The PDK used here is IHP SG13G2 with a modified .lib file: the timing, capacitance and power values were changed, while the .lef, .gds and wire RC files are unchanged. All results below are for the modified .lib, and differ from what the original PDK gives.

**src/rtl/maxnet_pkg.sv**
```systemverilog
// Shared definitions for the MaxNet job feeder: FSM state encoding, default
// sizes and the word-counter width helper.
package maxnet_pkg;

  localparam int DATA_W_DEF = 32;
  localparam int N_DEF      = 4;
  localparam int CNT_W_DEF  = $clog2(N_DEF);

  typedef enum logic [1:0] {
    ST_LOAD  = 2'd0,
    ST_START = 2'd1,
    ST_WAIT  = 2'd2,
    ST_OUT   = 2'd3
  } state_e;

  // Counter width that stays legal when the count range collapses to one value.
  function automatic int cnt_width(input int n);
    return (n > 1) ? $clog2(n) : 1;
  endfunction

endpackage

```
**src/rtl/maxnet_feeder.sv**
```systemverilog
// Serial-to-parallel job feeder for a MaxNet datapath with a result handshake.
// Optional WAIT watchdog compiled in with `define MAXNET_FEEDER_WATCHDOG_EN.
module maxnet_feeder
  import maxnet_pkg::*;
#(
  parameter int DATA_W      = DATA_W_DEF,
  parameter int N           = N_DEF,
  parameter int TIMEOUT_CYC = 1023
) (
  input  logic                clk,
  input  logic                rst_n,
  input  logic [DATA_W-1:0]   in_data,
  input  logic                in_valid,
  output logic                in_ready,
  output logic [N*DATA_W-1:0] dp_a,
  output logic                dp_load,
  output logic                dp_run,
  input  logic                dp_finished,
  input  logic [DATA_W-1:0]   dp_res,
  output logic [DATA_W-1:0]   res,
  output logic                res_valid,
  input  logic                res_ready,
  output logic                timeout,
  output logic                busy
);

  localparam int CNT_W = cnt_width(N);
  localparam logic [CNT_W-1:0] CNT_LAST = CNT_W'(N - 1);

  localparam logic [1:0] LOAD  = 2'(ST_LOAD);
  localparam logic [1:0] START = 2'(ST_START);
  localparam logic [1:0] WAIT  = 2'(ST_WAIT);
  localparam logic [1:0] OUT   = 2'(ST_OUT);

  logic [1:0]        state_q;
  logic [CNT_W-1:0]  cnt_q;
  logic [DATA_W-1:0] elem_q [N];
  logic [DATA_W-1:0] res_q;
  logic              wd_expired;

  assign in_ready  = (state_q == LOAD);
  assign dp_load   = (state_q == START);
  assign dp_run    = (state_q == WAIT);
  assign res_valid = (state_q == OUT);
  assign res       = res_q;
  assign busy      = !((state_q == LOAD) && (cnt_q == '0));

  for (genvar k = 0; k < N; k++) begin : g_dp_a
    assign dp_a[k*DATA_W +: DATA_W] = elem_q[k];
  end

`ifdef MAXNET_FEEDER_WATCHDOG_EN
  localparam int WD_W = cnt_width(TIMEOUT_CYC);
  localparam logic [WD_W-1:0] WD_LAST = WD_W'(TIMEOUT_CYC - 1);

  logic [WD_W-1:0] wd_q;
  logic            timeout_q;

  assign wd_expired = (state_q == WAIT) && (wd_q == WD_LAST);
  assign timeout    = timeout_q;

  // WAIT-cycle counter: zeroed in START so each job gets the full budget.
  always_ff @(posedge clk) begin
    if (!rst_n) begin
      wd_q      <= '0;
      timeout_q <= 1'b0;
    end else begin
      if (state_q == START) begin
        wd_q <= '0;
      end else if (state_q == WAIT) begin
        wd_q <= wd_q + 1'b1;
      end
      if (state_q == WAIT) begin
        if (dp_finished) begin
          timeout_q <= 1'b0;
        end else if (wd_expired) begin
          timeout_q <= 1'b1;
        end
      end
    end
  end
`else
  logic unused_timeout_cyc;

  assign unused_timeout_cyc = (TIMEOUT_CYC != 0);
  assign wd_expired         = 1'b0;
  assign timeout            = 1'b0;
`endif

  always_ff @(posedge clk) begin
    if (!rst_n) begin
      state_q <= LOAD;
      cnt_q   <= '0;
      res_q   <= '0;
      for (int k = 0; k < N; k++) begin
        elem_q[k] <= '0;
      end
    end else begin
      case (state_q)
        LOAD: begin
          if (in_valid) begin
            elem_q[cnt_q] <= in_data;
            if (cnt_q == CNT_LAST) begin
              cnt_q   <= '0;
              state_q <= START;
            end else begin
              cnt_q <= cnt_q + 1'b1;
            end
          end
        end
        START: state_q <= WAIT;
        // A finish on the expiry cycle wins over the abort.
        WAIT: begin
          if (dp_finished) begin
            res_q   <= dp_res;
            state_q <= OUT;
          end else if (wd_expired) begin
            res_q   <= '0;
            state_q <= OUT;
          end
        end
        OUT: begin
          if (res_ready) begin
            state_q <= LOAD;
          end
        end
        default: state_q <= LOAD;
      endcase
    end
  end

endmodule

```
**config.mk**
```make
export PLATFORM = ihp-sg13g2
export DESIGN_NAME = maxnet_feeder
export DESIGN_NICKNAME = d
export VERILOG_FILES = /design/src/rtl/maxnet_pkg.sv /design/src/rtl/maxnet_feeder.sv
export SDC_FILE = /design/constraint.sdc
export NUM_CORES = 1
export LEC_CHECK = 0
export ABC_AREA = 1
export BUFFER_PORTS_ARGS = -buffer_cell sg13g2_buf_2
export CAP_MARGIN = 0
export CORE_UTILIZATION = 52
export CTS_CLUSTER_SIZE = 8
export DETAILED_ROUTE_END_ITERATION = 16
export GPL_TIMING_DRIVEN = 0
export LIB_FILES = /design/modified/sg13g2_stdcell_typ_1p20V_25C.lib
export PLACE_DENSITY = 0.86
export SYNTH_ARGS = -nofsm -noshare
export SYNTH_HDL_FRONTEND = slang
export SYNTH_SLANG_ARGS = --single-unit
```
**constraint.sdc**
```tcl
create_clock -name clk -period 1 [get_ports clk]
set_clock_uncertainty 0.15 [all_clocks]
set_input_delay 0.2 -clock clk [delete_from_list [all_inputs] [get_ports clk]]
set_output_delay 0.2 -clock clk [all_outputs]
set_load 0.05 [all_outputs]
```
**ihp-sg13g2_excerpts/config.mk**
```make
# From ihp-sg13g2/config.mk (excerpt)
# A value set with ?= is a default, which the design's own settings replace.
export DONT_USE_CELLS += \
sg13g2_lgcp_1 \
sg13g2_sighold \
sg13g2_slgcp_1 \
sg13g2_dfrbp_2
export IO_PLACER_V ?= Metal2
export IO_PLACER_H ?= Metal3
export MIN_ROUTING_LAYER    ?= Metal2
export MAX_ROUTING_LAYER    ?= Metal5
```
**ihp-sg13g2_excerpts/tech.lef**
```lef
# From ihp-sg13g2/lef/sg13g2_tech.lef (excerpt)
LAYER Metal1
  TYPE ROUTING ;
  DIRECTION HORIZONTAL ;
  PITCH 0.42 ;
  WIDTH 0.16 ;
END Metal1
LAYER Metal2
  TYPE ROUTING ;
  DIRECTION VERTICAL ;
  PITCH 0.48 ;
  WIDTH 0.20 ;
END Metal2
LAYER Metal3
  TYPE ROUTING ;
  DIRECTION HORIZONTAL ;
  PITCH 0.42 ;
  WIDTH 0.20 ;
END Metal3
LAYER Metal4
  TYPE ROUTING ;
  DIRECTION VERTICAL ;
  PITCH 0.48 ;
  WIDTH 0.20 ;
END Metal4
LAYER Metal5
  TYPE ROUTING ;
  DIRECTION HORIZONTAL ;
  PITCH 0.42 ;
  WIDTH 0.20 ;
END Metal5
# From ihp-sg13g2/lef/sg13g2_stdcell.lef (excerpt)
SITE CoreSite
  CLASS CORE ;
  SIZE 0.48 BY 3.78 ;
END CoreSite
```
**ihp-sg13g2_excerpts/setRC.tcl**
```tcl
# From ihp-sg13g2/setRC.tcl (excerpt)
# Resistance in kohm and capacitance in pF, per um of wire. Final timing uses extracted values instead.
set_layer_rc -layer Metal2 -resistance 2.53519E-03 -capacitance 1.69121E-04
set_layer_rc -layer Metal3 -resistance 1.54329E-03 -capacitance 1.82832E-04
set_layer_rc -layer Metal4 -resistance 6.31424E-04 -capacitance 1.66454E-04
set_layer_rc -layer Metal5 -resistance 6.84051E-04 -capacitance 8.57431E-05
set_wire_rc -signal -resistance 2.07259E-03 -capacitance 1.73072E-04
set_wire_rc -clock -resistance 2.48603E-03 -capacitance 1.44812E-04
```
**ihp-sg13g2_excerpts/modified/cells.lib**
```liberty
/* modified .lib (not the original values) */
/* An excerpt, not the whole library; the values are the modified ones that the flow read. It holds,
   for a selection of cell families, the type with the most instances after synthesis. Some cells of
   the worst setup path after layout are included. Delay tables are given for some arcs of that
   path, cut to the rows and columns near its slews and loads. Further tables are examples, with
   their first few index points only. Everything else is left out. */
/* /design/modified/sg13g2_stdcell_typ_1p20V_25C.lib (modified) */
library (sg13g2_stdcell_typ_1p20V_25C) {
  delay_model : table_lookup;
  capacitive_load_unit (1,pf);
  leakage_power_unit : "1pW";
  time_unit : "1ns";
  voltage_unit : "1V";
  nom_voltage : 1.2;
  power_lut_template (POWER_7x7ds1) {
    variable_1 : input_transition_time;
    variable_2 : total_output_net_capacitance;
  }
  lu_table_template (TIMING_DELAY_7x7ds1) {
    variable_1 : input_net_transition;
    variable_2 : total_output_net_capacitance;
  }
  power_lut_template (passive_POWER_7x1ds1) {
    variable_1 : input_transition_time;
  }
  cell (sg13g2_a21oi_1) {
    area : 9.072;
    cell_leakage_power : 59.528;
    pin (Y) {
      direction : "output";
      function : "!((A1*A2)+B1)";
      timing () {
        related_pin : "A1";
        timing_sense : negative_unate;
        timing_type : combinational;
        cell_rise (TIMING_DELAY_7x7ds1) {
          index_1 ("0.0186, 0.0966, 0.174");
          index_2 ("0.001, 0.0234");
          values ( \
            "0.0318989, 0.121518", \
            "0.0494005, 0.14359", \
            "0.0589809, 0.162147" \
          );
        }
      }
      internal_power () {
        related_pin : "B1";
        rise_power (POWER_7x7ds1) {
          index_1 ("0.0186, 0.0966, 0.174");
          index_2 ("0.001, 0.0234, 0.039");
          values ( \
            "0.00163154, 0.00195706, 0.00192703", \
            "0.00158829, 0.00177601, 0.00181095", \
            "0.00170033, 0.00172032, 0.0017636" \
          );
        }
      }
    }
    pin (A1) {
      direction : "input";
      capacitance : 0.0022303;
      rise_capacitance : 0.00220958;
      fall_capacitance : 0.00225102;
    }
    pin (A2) {
      direction : "input";
      capacitance : 0.00225662;
      rise_capacitance : 0.00229091;
      fall_capacitance : 0.00222234;
    }
    pin (B1) {
      direction : "input";
      capacitance : 0.00212993;
      rise_capacitance : 0.00218211;
      fall_capacitance : 0.00207776;
    }
  }
  cell (sg13g2_buf_16) {
    area : 45.36;
    pin (X) {
      direction : "output";
      function : "A";
      timing () {
        related_pin : "A";
        timing_sense : positive_unate;
        timing_type : combinational;
        cell_rise (TIMING_DELAY_7x7ds1) {
          index_1 ("0.0186, 0.0966");
          index_2 ("0.001, 0.3744");
          values ( \
            "0.051492, 0.119547", \
            "0.0861212, 0.155274" \
          );
        }
      }
    }
    pin (A) {
      direction : "input";
      capacitance : 0.0153449;
      rise_capacitance : 0.0156022;
      fall_capacitance : 0.0150876;
    }
  }
  cell (sg13g2_buf_2) {
    area : 9.072;
    cell_leakage_power : 107.112;
    pin (X) {
      direction : "output";
      function : "A";
      timing () {
        related_pin : "A";
        timing_sense : positive_unate;
        timing_type : combinational;
        cell_rise (TIMING_DELAY_7x7ds1) {
          index_1 ("0.0186, 0.0966");
          index_2 ("0.001, 0.0468");
          values ( \
            "0.0515828, 0.116106", \
            "0.0860277, 0.151545" \
          );
        }
      }
    }
    pin (A) {
      direction : "input";
      capacitance : 0.00235733;
      rise_capacitance : 0.0023967;
      fall_capacitance : 0.00231797;
    }
  }
  cell (sg13g2_dfrbpq_1) {
    area : 48.9888;
    cell_leakage_power : 428.833;
    pin (Q) {
      direction : "output";
      function : "IQ";
      timing () {
        related_pin : "CLK";
        timing_sense : non_unate;
        timing_type : rising_edge;
        cell_fall (TIMING_DELAY_7x7ds1) {
          index_1 ("0.0186, 0.0966");
          index_2 ("0.001, 0.0234");
          values ( \
            "0.137314, 0.186115", \
            "0.170786, 0.219699" \
          );
        }
      }
    }
    pin (CLK) {
      direction : "input";
      capacitance : 0.00213265;
      rise_capacitance : 0.0022864;
      fall_capacitance : 0.00195328;
      internal_power () {
        rise_power (passive_POWER_7x1ds1) {
          index_1 ("0.0186, 0.0966, 0.174");
          values ( \
            "0.0082851, 0.00799537, 0.00801517" \
          );
        }
      }
    }
    pin (D) {
      direction : "input";
      capacitance : 0.00109311;
      rise_capacitance : 0.00108534;
      fall_capacitance : 0.00110088;
    }
    pin (RESET_B) {
      direction : "input";
      capacitance : 0.00391673;
      rise_capacitance : 0.00392437;
      fall_capacitance : 0.00391035;
    }
    ff (IQ,IQN) {
      clear : "RESET_B'";
      clocked_on : "CLK";
      next_state : "D";
    }
  }
  cell (sg13g2_inv_1) {
    area : 5.4432;
    cell_leakage_power : 25.2013;
    pin (Y) {
      direction : "output";
      function : "!(A)";
      timing () {
        related_pin : "A";
        timing_sense : negative_unate;
        timing_type : combinational;
        cell_rise (TIMING_DELAY_7x7ds1) {
          index_1 ("0.0186, 0.0966");
          index_2 ("0.001, 0.0234");
          values ( \
            "0.0168631, 0.0696155", \
            "0.0326634, 0.104451" \
          );
        }
      }
    }
    pin (A) {
      direction : "input";
      capacitance : 0.00235131;
      rise_capacitance : 0.00239374;
      fall_capacitance : 0.00230888;
    }
  }
  cell (sg13g2_nand2_1) {
    area : 7.2576;
    cell_leakage_power : 63.3716;
    pin (Y) {
      direction : "output";
      function : "!(A*B)";
      internal_power () {
        related_pin : "B";
        rise_power (POWER_7x7ds1) {
          index_1 ("0.0186, 0.0966, 0.174");
          index_2 ("0.001, 0.0234");
          values ( \
            "0.00224424, 0.00241398", \
            "0.00206872, 0.00225736", \
            "0.00220257, 0.00218641" \
          );
        }
      }
    }
    pin (A) {
      direction : "input";
      capacitance : 0.00213559;
      rise_capacitance : 0.00216645;
      fall_capacitance : 0.00210472;
    }
    pin (B) {
      direction : "input";
      capacitance : 0.00220381;
      rise_capacitance : 0.00229106;
      fall_capacitance : 0.00211655;
    }
  }
  cell (sg13g2_nand2_2) {
    area : 10.8864;
    pin (Y) {
      direction : "output";
      function : "!(A*B)";
      timing () {
        related_pin : "A";
        timing_sense : negative_unate;
        timing_type : combinational;
        cell_rise (TIMING_DELAY_7x7ds1) {
          index_1 ("0.0186, 0.0966");
          index_2 ("0.001, 0.0468");
          values ( \
            "0.0151292, 0.0641529", \
            "0.0288392, 0.0957205" \
          );
        }
      }
    }
    pin (A) {
      direction : "input";
      capacitance : 0.0041378;
      rise_capacitance : 0.00420632;
      fall_capacitance : 0.00406928;
    }
    pin (B) {
      direction : "input";
      capacitance : 0.00422772;
      rise_capacitance : 0.00440471;
      fall_capacitance : 0.00405072;
    }
  }
  cell (sg13g2_nor2_2) {
    area : 10.8864;
    pin (Y) {
      direction : "output";
      function : "!(A+B)";
      timing () {
        related_pin : "B";
        timing_sense : negative_unate;
        timing_type : combinational;
        cell_rise (TIMING_DELAY_7x7ds1) {
          index_1 ("0.0186, 0.0966, 0.174");
          index_2 ("0.001, 0.0234, 0.039");
          values ( \
            "0.0205002, 0.0655494, 0.0956835", \
            "0.034046, 0.0879397, 0.118751", \
            "0.0410164, 0.106665, 0.140201" \
          );
        }
      }
    }
    pin (A) {
      direction : "input";
      capacitance : 0.00655775;
      rise_capacitance : 0.00650609;
      fall_capacitance : 0.00660942;
    }
    pin (B) {
      direction : "input";
      capacitance : 0.00633288;
      rise_capacitance : 0.00649877;
      fall_capacitance : 0.00616699;
    }
  }
  cell (sg13g2_nor2b_1) {
    area : 9.072;
    cell_leakage_power : 91.1806;
    pin (Y) {
      direction : "output";
      function : "!(A+!B_N)";
    }
    pin (A) {
      direction : "input";
      capacitance : 0.00330353;
      rise_capacitance : 0.00338704;
      fall_capacitance : 0.00322003;
    }
    pin (B_N) {
      direction : "input";
      capacitance : 0.0025605;
      rise_capacitance : 0.00259463;
      fall_capacitance : 0.00252639;
    }
  }
  cell (sg13g2_tiehi) {
    area : 7.2576;
    cell_leakage_power : 37.1623;
    pin (L_HI) {
      direction : "output";
      function : "1";
    }
  }
}
```
(results with the modified .lib)
### Use of the excerpt's cells after synthesis

Cells by type
* nand2_1: count 386, area 2801.4 um2
* dfrbpq_1: count 164, area 8034.2 um2
* nand2_2: count 60, area 653.2 um2
* a21oi_1: count 37, area 335.7 um2
* nor2b_1: count 25, area 226.8 um2
* buf_2: count 15, area 136.1 um2
* inv_1: count 8, area 43.5 um2
* nor2_2: count 2, area 21.8 um2
* tiehi: count 1, area 7.3 um2
* other types (9): count 62, area 689.5 um2
* total: count 760, area 12949.4 um2

### Slew, load and delay along the final worst setup path

With extracted wires. A load is pins plus wire; the timer also models wire resistance, so a delay can differ from the table's value at that load.

* kind: register to register
* clock arrival at the launching flip-flop: 0.3238 ns

Arcs
* dfrbpq_1: pins CLK to Q, edge in and out rise to fall, wire delay to the input 0.0000 ns, slew at the input 0.0227 ns, output load 0.0127 pF, arc delay 0.1643 ns
* buf_8: pins A to X, edge in and out fall to fall, wire delay to the input 0.0002 ns, slew at the input 0.0420 ns, output load 0.0455 pF, arc delay 0.0824 ns
* nor2_2: pins B to Y, edge in and out fall to rise, wire delay to the input 0.0008 ns, slew at the input 0.0295 ns, output load 0.0233 pF, arc delay 0.0681 ns
* buf_1: pins A to X, edge in and out rise to rise, wire delay to the input 0.0003 ns, slew at the input 0.0735 ns, output load 0.0035 pF, arc delay 0.0740 ns
* buf_2: pins A to X, edge in and out rise to rise, wire delay to the input 0.0000 ns, slew at the input 0.0241 ns, output load 0.0117 pF, arc delay 0.0690 ns
* nand2_2: pins A to Y, edge in and out rise to fall, wire delay to the input 0.0002 ns, slew at the input 0.0318 ns, output load 0.0102 pF, arc delay 0.0386 ns
* nor2_2: pins A to Y, edge in and out fall to rise, wire delay to the input 0.0001 ns, slew at the input 0.0335 ns, output load 0.0179 pF, arc delay 0.0628 ns
* buf_2: pins A to X, edge in and out rise to rise, wire delay to the input 0.0002 ns, slew at the input 0.0633 ns, output load 0.0111 pF, arc delay 0.0855 ns
* buf_8: pins A to X, edge in and out rise to rise, wire delay to the input 0.0002 ns, slew at the input 0.0321 ns, output load 0.0310 pF, arc delay 0.0680 ns
* buf_16: pins A to X, edge in and out rise to rise, wire delay to the input 0.0009 ns, slew at the input 0.0263 ns, output load 0.0397 pF, arc delay 0.0619 ns
* nand3_1: pins A to Y, edge in and out rise to fall, wire delay to the input 0.0007 ns, slew at the input 0.0218 ns, output load 0.0114 pF, arc delay 0.0803 ns
* nand2_2: pins A to Y, edge in and out fall to rise, wire delay to the input 0.0002 ns, slew at the input 0.0956 ns, output load 0.0079 pF, arc delay 0.0387 ns

* arrival: 1.2216 ns
* required time: 1.0714 ns
* setup slack: -0.1502 ns

(results with the modified .lib)
==> impl_metrics.yaml <==
worst_setup_path:
  worst-endpoint-required_ps: 1070
  r2r-start: "state_q[0]$_SDFFE_PN0P_"
  crit_path_cell_trace: "buf_8, nor2_2, buf_1, buf_2, nand2_2, nor2_2, buf_2, buf_8, buf_16, nand3_1, nand2_2"
  cpLargestDelayFamily: "buffers and inverters"
  critPathBufInv: 6
  r2r_end: "elem_q[3][6]$_DFFE_PP_"
  max_stage_delay_ps: 160
  startpoint_type: "register"
  r2r_setup_slack_ps: -150
  crit_path_end_kind: "register"
  reg2regPathDepth: 11
  path_class: "reg -> reg"
  arrival_ps: 1220
  cp_max_fo: 8
  crit_path_top_delay_cell: "dfrbpq_1"
synthesis:
  yosysTopAreaCell: "dfrbpq_1"
  ys_warn_count: 1
  yosysMostFrequentCell: "nand2_1"
  synth_cell_types: 18
  ys.flop_type: "dfrbpq_1"
  synth_area_um2: 12950
  synth_top_area_share_pct: 62.04
  synth_common_cells: "386 x nand2_1, 164 x dfrbpq_1, 60 x nand2_2"
  syn_area_per_cell_um2: 17.04
  synthTopCellsByArea: "dfrbpq_1 62%, nand2_1 22%, nand2_2 5.0%"
  ys_ff_latch: 164
  ys_seq_area_share_pct: 62.04
  synthCells: 760
min_path:
  min_to: "elem_q[2][0]$_SDFFCE_PN0P_"
  worstHoldPathType: "in -> reg"
  holdCritStartpoint: "rst_n"
  hold_depth: 6
floorplan:
  die_area_um2: 37170
  fp.dieH_um: 192.8
  core_area_um2: 24400
  io_pins: 235
  num_rows: 41
  fp.dieW_um: 192.8
  initial_core_util_pct: 53.07
  tap_cells: 0
global_route:
  grt_pass1_wl_um: 52910
  busiest_layer: "Metal2"
  grtUsageTotal_pct: 12.86
  grt.metal2_usage_pct: 34.43
  antenna_found_initial: 0
  metal3_usage_pct: 17.85
  grt_max_degree: 17
  gr-total-overflow: 0
  grt_pass1_vias: 7028
  use_metal4_pct: 0.9950
drt:
  ant_nets: 0
  firstDrtPassIters: 5
  wl_per_cell_um: 36.66
  wirelength_metal2_um: 26120
  route.metal4.wl_um: 6466
  drt_wl_total_um: 49680
  viasPerCell: 6.055
  drtIter0Drc: 999
  vias: 8205
  drc: 0
  wl_metal3_um: 17070
timing:
  timing.setup.tns_ps: -12790
  fmax_mhz: 869.4
  drv_fanout: 1
  finalSetupViolations: 162
  layout_min_cycle_time_ps: 1150
  fin_ws_ps: -150.2
  final_hold_viol_count: 0
  slew_headroom_pct: 90.16
  rsz0062_at_grt: "true"
  slew_violations: 0
  fin_crit_sh_pct: 115.0
  worst_pin_slew_ps: 246.7
final_layout:
  fin_cells: 1355
  drive_gt1_share_pct: 47.53
  final_nets: 1422
  fin_util_pct: 94.42
  antenna_cells: 0
  area_growth_pct: 77.92
job:
  drv_cap: 0
clocking:
  cts_inserted_buffers: 49
  cts_buffer_depth: 3
  cts_root_buffer: "buf_8"
  clock-sinks: 164
  cts_tree: "done"
  clk_pin_slew_worst_paths_ps: 20
  htree_levels: 5
  clock_latency_ps: 320
power_and_ir_drop:
  peakVddDrop_mv: 29.45
  p_leak_nw: 281.6
  power.density_nw_per_um2: 928.9
place:
  dp_hpwl_um: 24300
  place.gp.congestion: 0.5535
  dpl_worst_slack_ps: -302.0
  placement.io_buffers: 233
  dp_cells: 1193
outcome:
  status: "finished with violations"
  violations: "max-fanout violations, negative setup slack"
==> worst max path at each step <==
stage,from,depth (start not counted),endpoint
floorplan,state_q[0]$_SDFFE_PN0P_,8,elem_q[1][10]$_SDFFCE_PN0P_
global placement,cnt_q[0]$_SDFFE_PN0P_,5,busy
detailed placement,rst_n,10,elem_q[1][24]$_SDFFCE_PN0P_
CTS,cnt_q[0]$_SDFFE_PN0P_,5,busy
global route,state_q[0]$_SDFFE_PN0P_,4,dp_load
finish,state_q[0]$_SDFFE_PN0P_,11,elem_q[3][6]$_DFFE_PP_
==> layer usage <==
layer   vias to the layer above  share of wire, %
Metal5                        -             0.044
Metal4                        8                13
Metal3                      700                34
Metal2                     4009                53
Metal1                     3488                 -
==> cells in the final DEF, fill, tap and decap left out <==
| cell | n |
|---|---|
| nand2_1 | 266 |
| nand2_2 | 180 |
| tiehi | 164 |
| buf_8 | 162 |
| buf_2 | 120 |
| dfrbpq_1 | 106 |
| dlygate4sd3_1 | 70 |
| dfrbpq_2 | 58 |
| buf_4 | 49 |
| buf_16 | 39 |
| buf_1 | 34 |
| a21oi_1 | 33 |
| nor2b_2 | 22 |
| nand3_1 | 12 |
| inv_1 | 10 |
| nor2_1 | 8 |
| nor2_2 | 6 |
| nor2b_1 | 5 |
| a21oi_2 | 4 |
| inv_4 | 2 |
| nor3_1 | 2 |
| inv_2 | 1 |
| nor3_2 | 1 |
| tielo | 1 |
==> cells by family (layout without fill, tap and decap cells) <==
group,Yosys count,in the layout,share of synthesized area [%]
buffers and inverters,55,487,4.736
AND/OR/NAND/NOR,502,502,30.52
flip-flops,164,164,62.04
other,2,165,0.1121
AO/OA/AOI/OAI,37,37,2.592
==> sequential cells by signal, summed over array words and instances (netlist names) <==
| name | cells |
|---|---|
| elem_q | 128 |
| res | 32 |
| cnt_q | 2 |
| state_q | 2 |
==> worst reg2reg max path: stages, from the launching register on <==
cell,delay (ps)
dfrbpq_1,160
buf_8,80
nor2_2,70
buf_1,70
buf_2,70
nand2_2,40
nor2_2,60
buf_2,90
buf_8,70
buf_16,60
nand3_1,80
nand2_2,40
==> what timing repair did <==
item | 4_1_cts | 5_1_grt
setup buffers | 11 | 35
hold buffers | 68 | 2
gates resized for setup | 80 | 515
pin swaps | 1 | 73
setup endpoints to repair | 148 | 267
endpoints found under the hold margin | 164 | 3
==> where the power goes <==
group | internal (mW) | switching, mW
sequential | 7.38 | 0.352
clock | 5.55 | 2.24
combinational | 2.96 | 2.92
==> area by class of cell <==
type / instances / area, um2
Sequential cell: 164 / 8139
Timing Repair Buffer: 384 / 6448
Multi-Input combinational cell: 539 / 4839
Clock buffer: 49 / 1504
Fill cell: 466 / 1361
Tie cell: 165 / 1198
Buffer: 41 / 827.4
Inverter: 9 / 61.69
Clock inverter: 4 / 21.77
==> metrics by stage <==
stage | power, mW | instance area (um2) | hold slack (ps)
finish | 21.40 | 23040 | 22.12
global placement | 10.80 | 16250 | 71.79
CTS | 19.07 | 19680 | -124.4
floorplan | 9.709 | 14140 | 122.0
detailed placement | 10.99 | 16520 | 74.33
global route | 21.87 | 23040 | 20.04
Note: power is estimated with default switching activity, not from simulation.
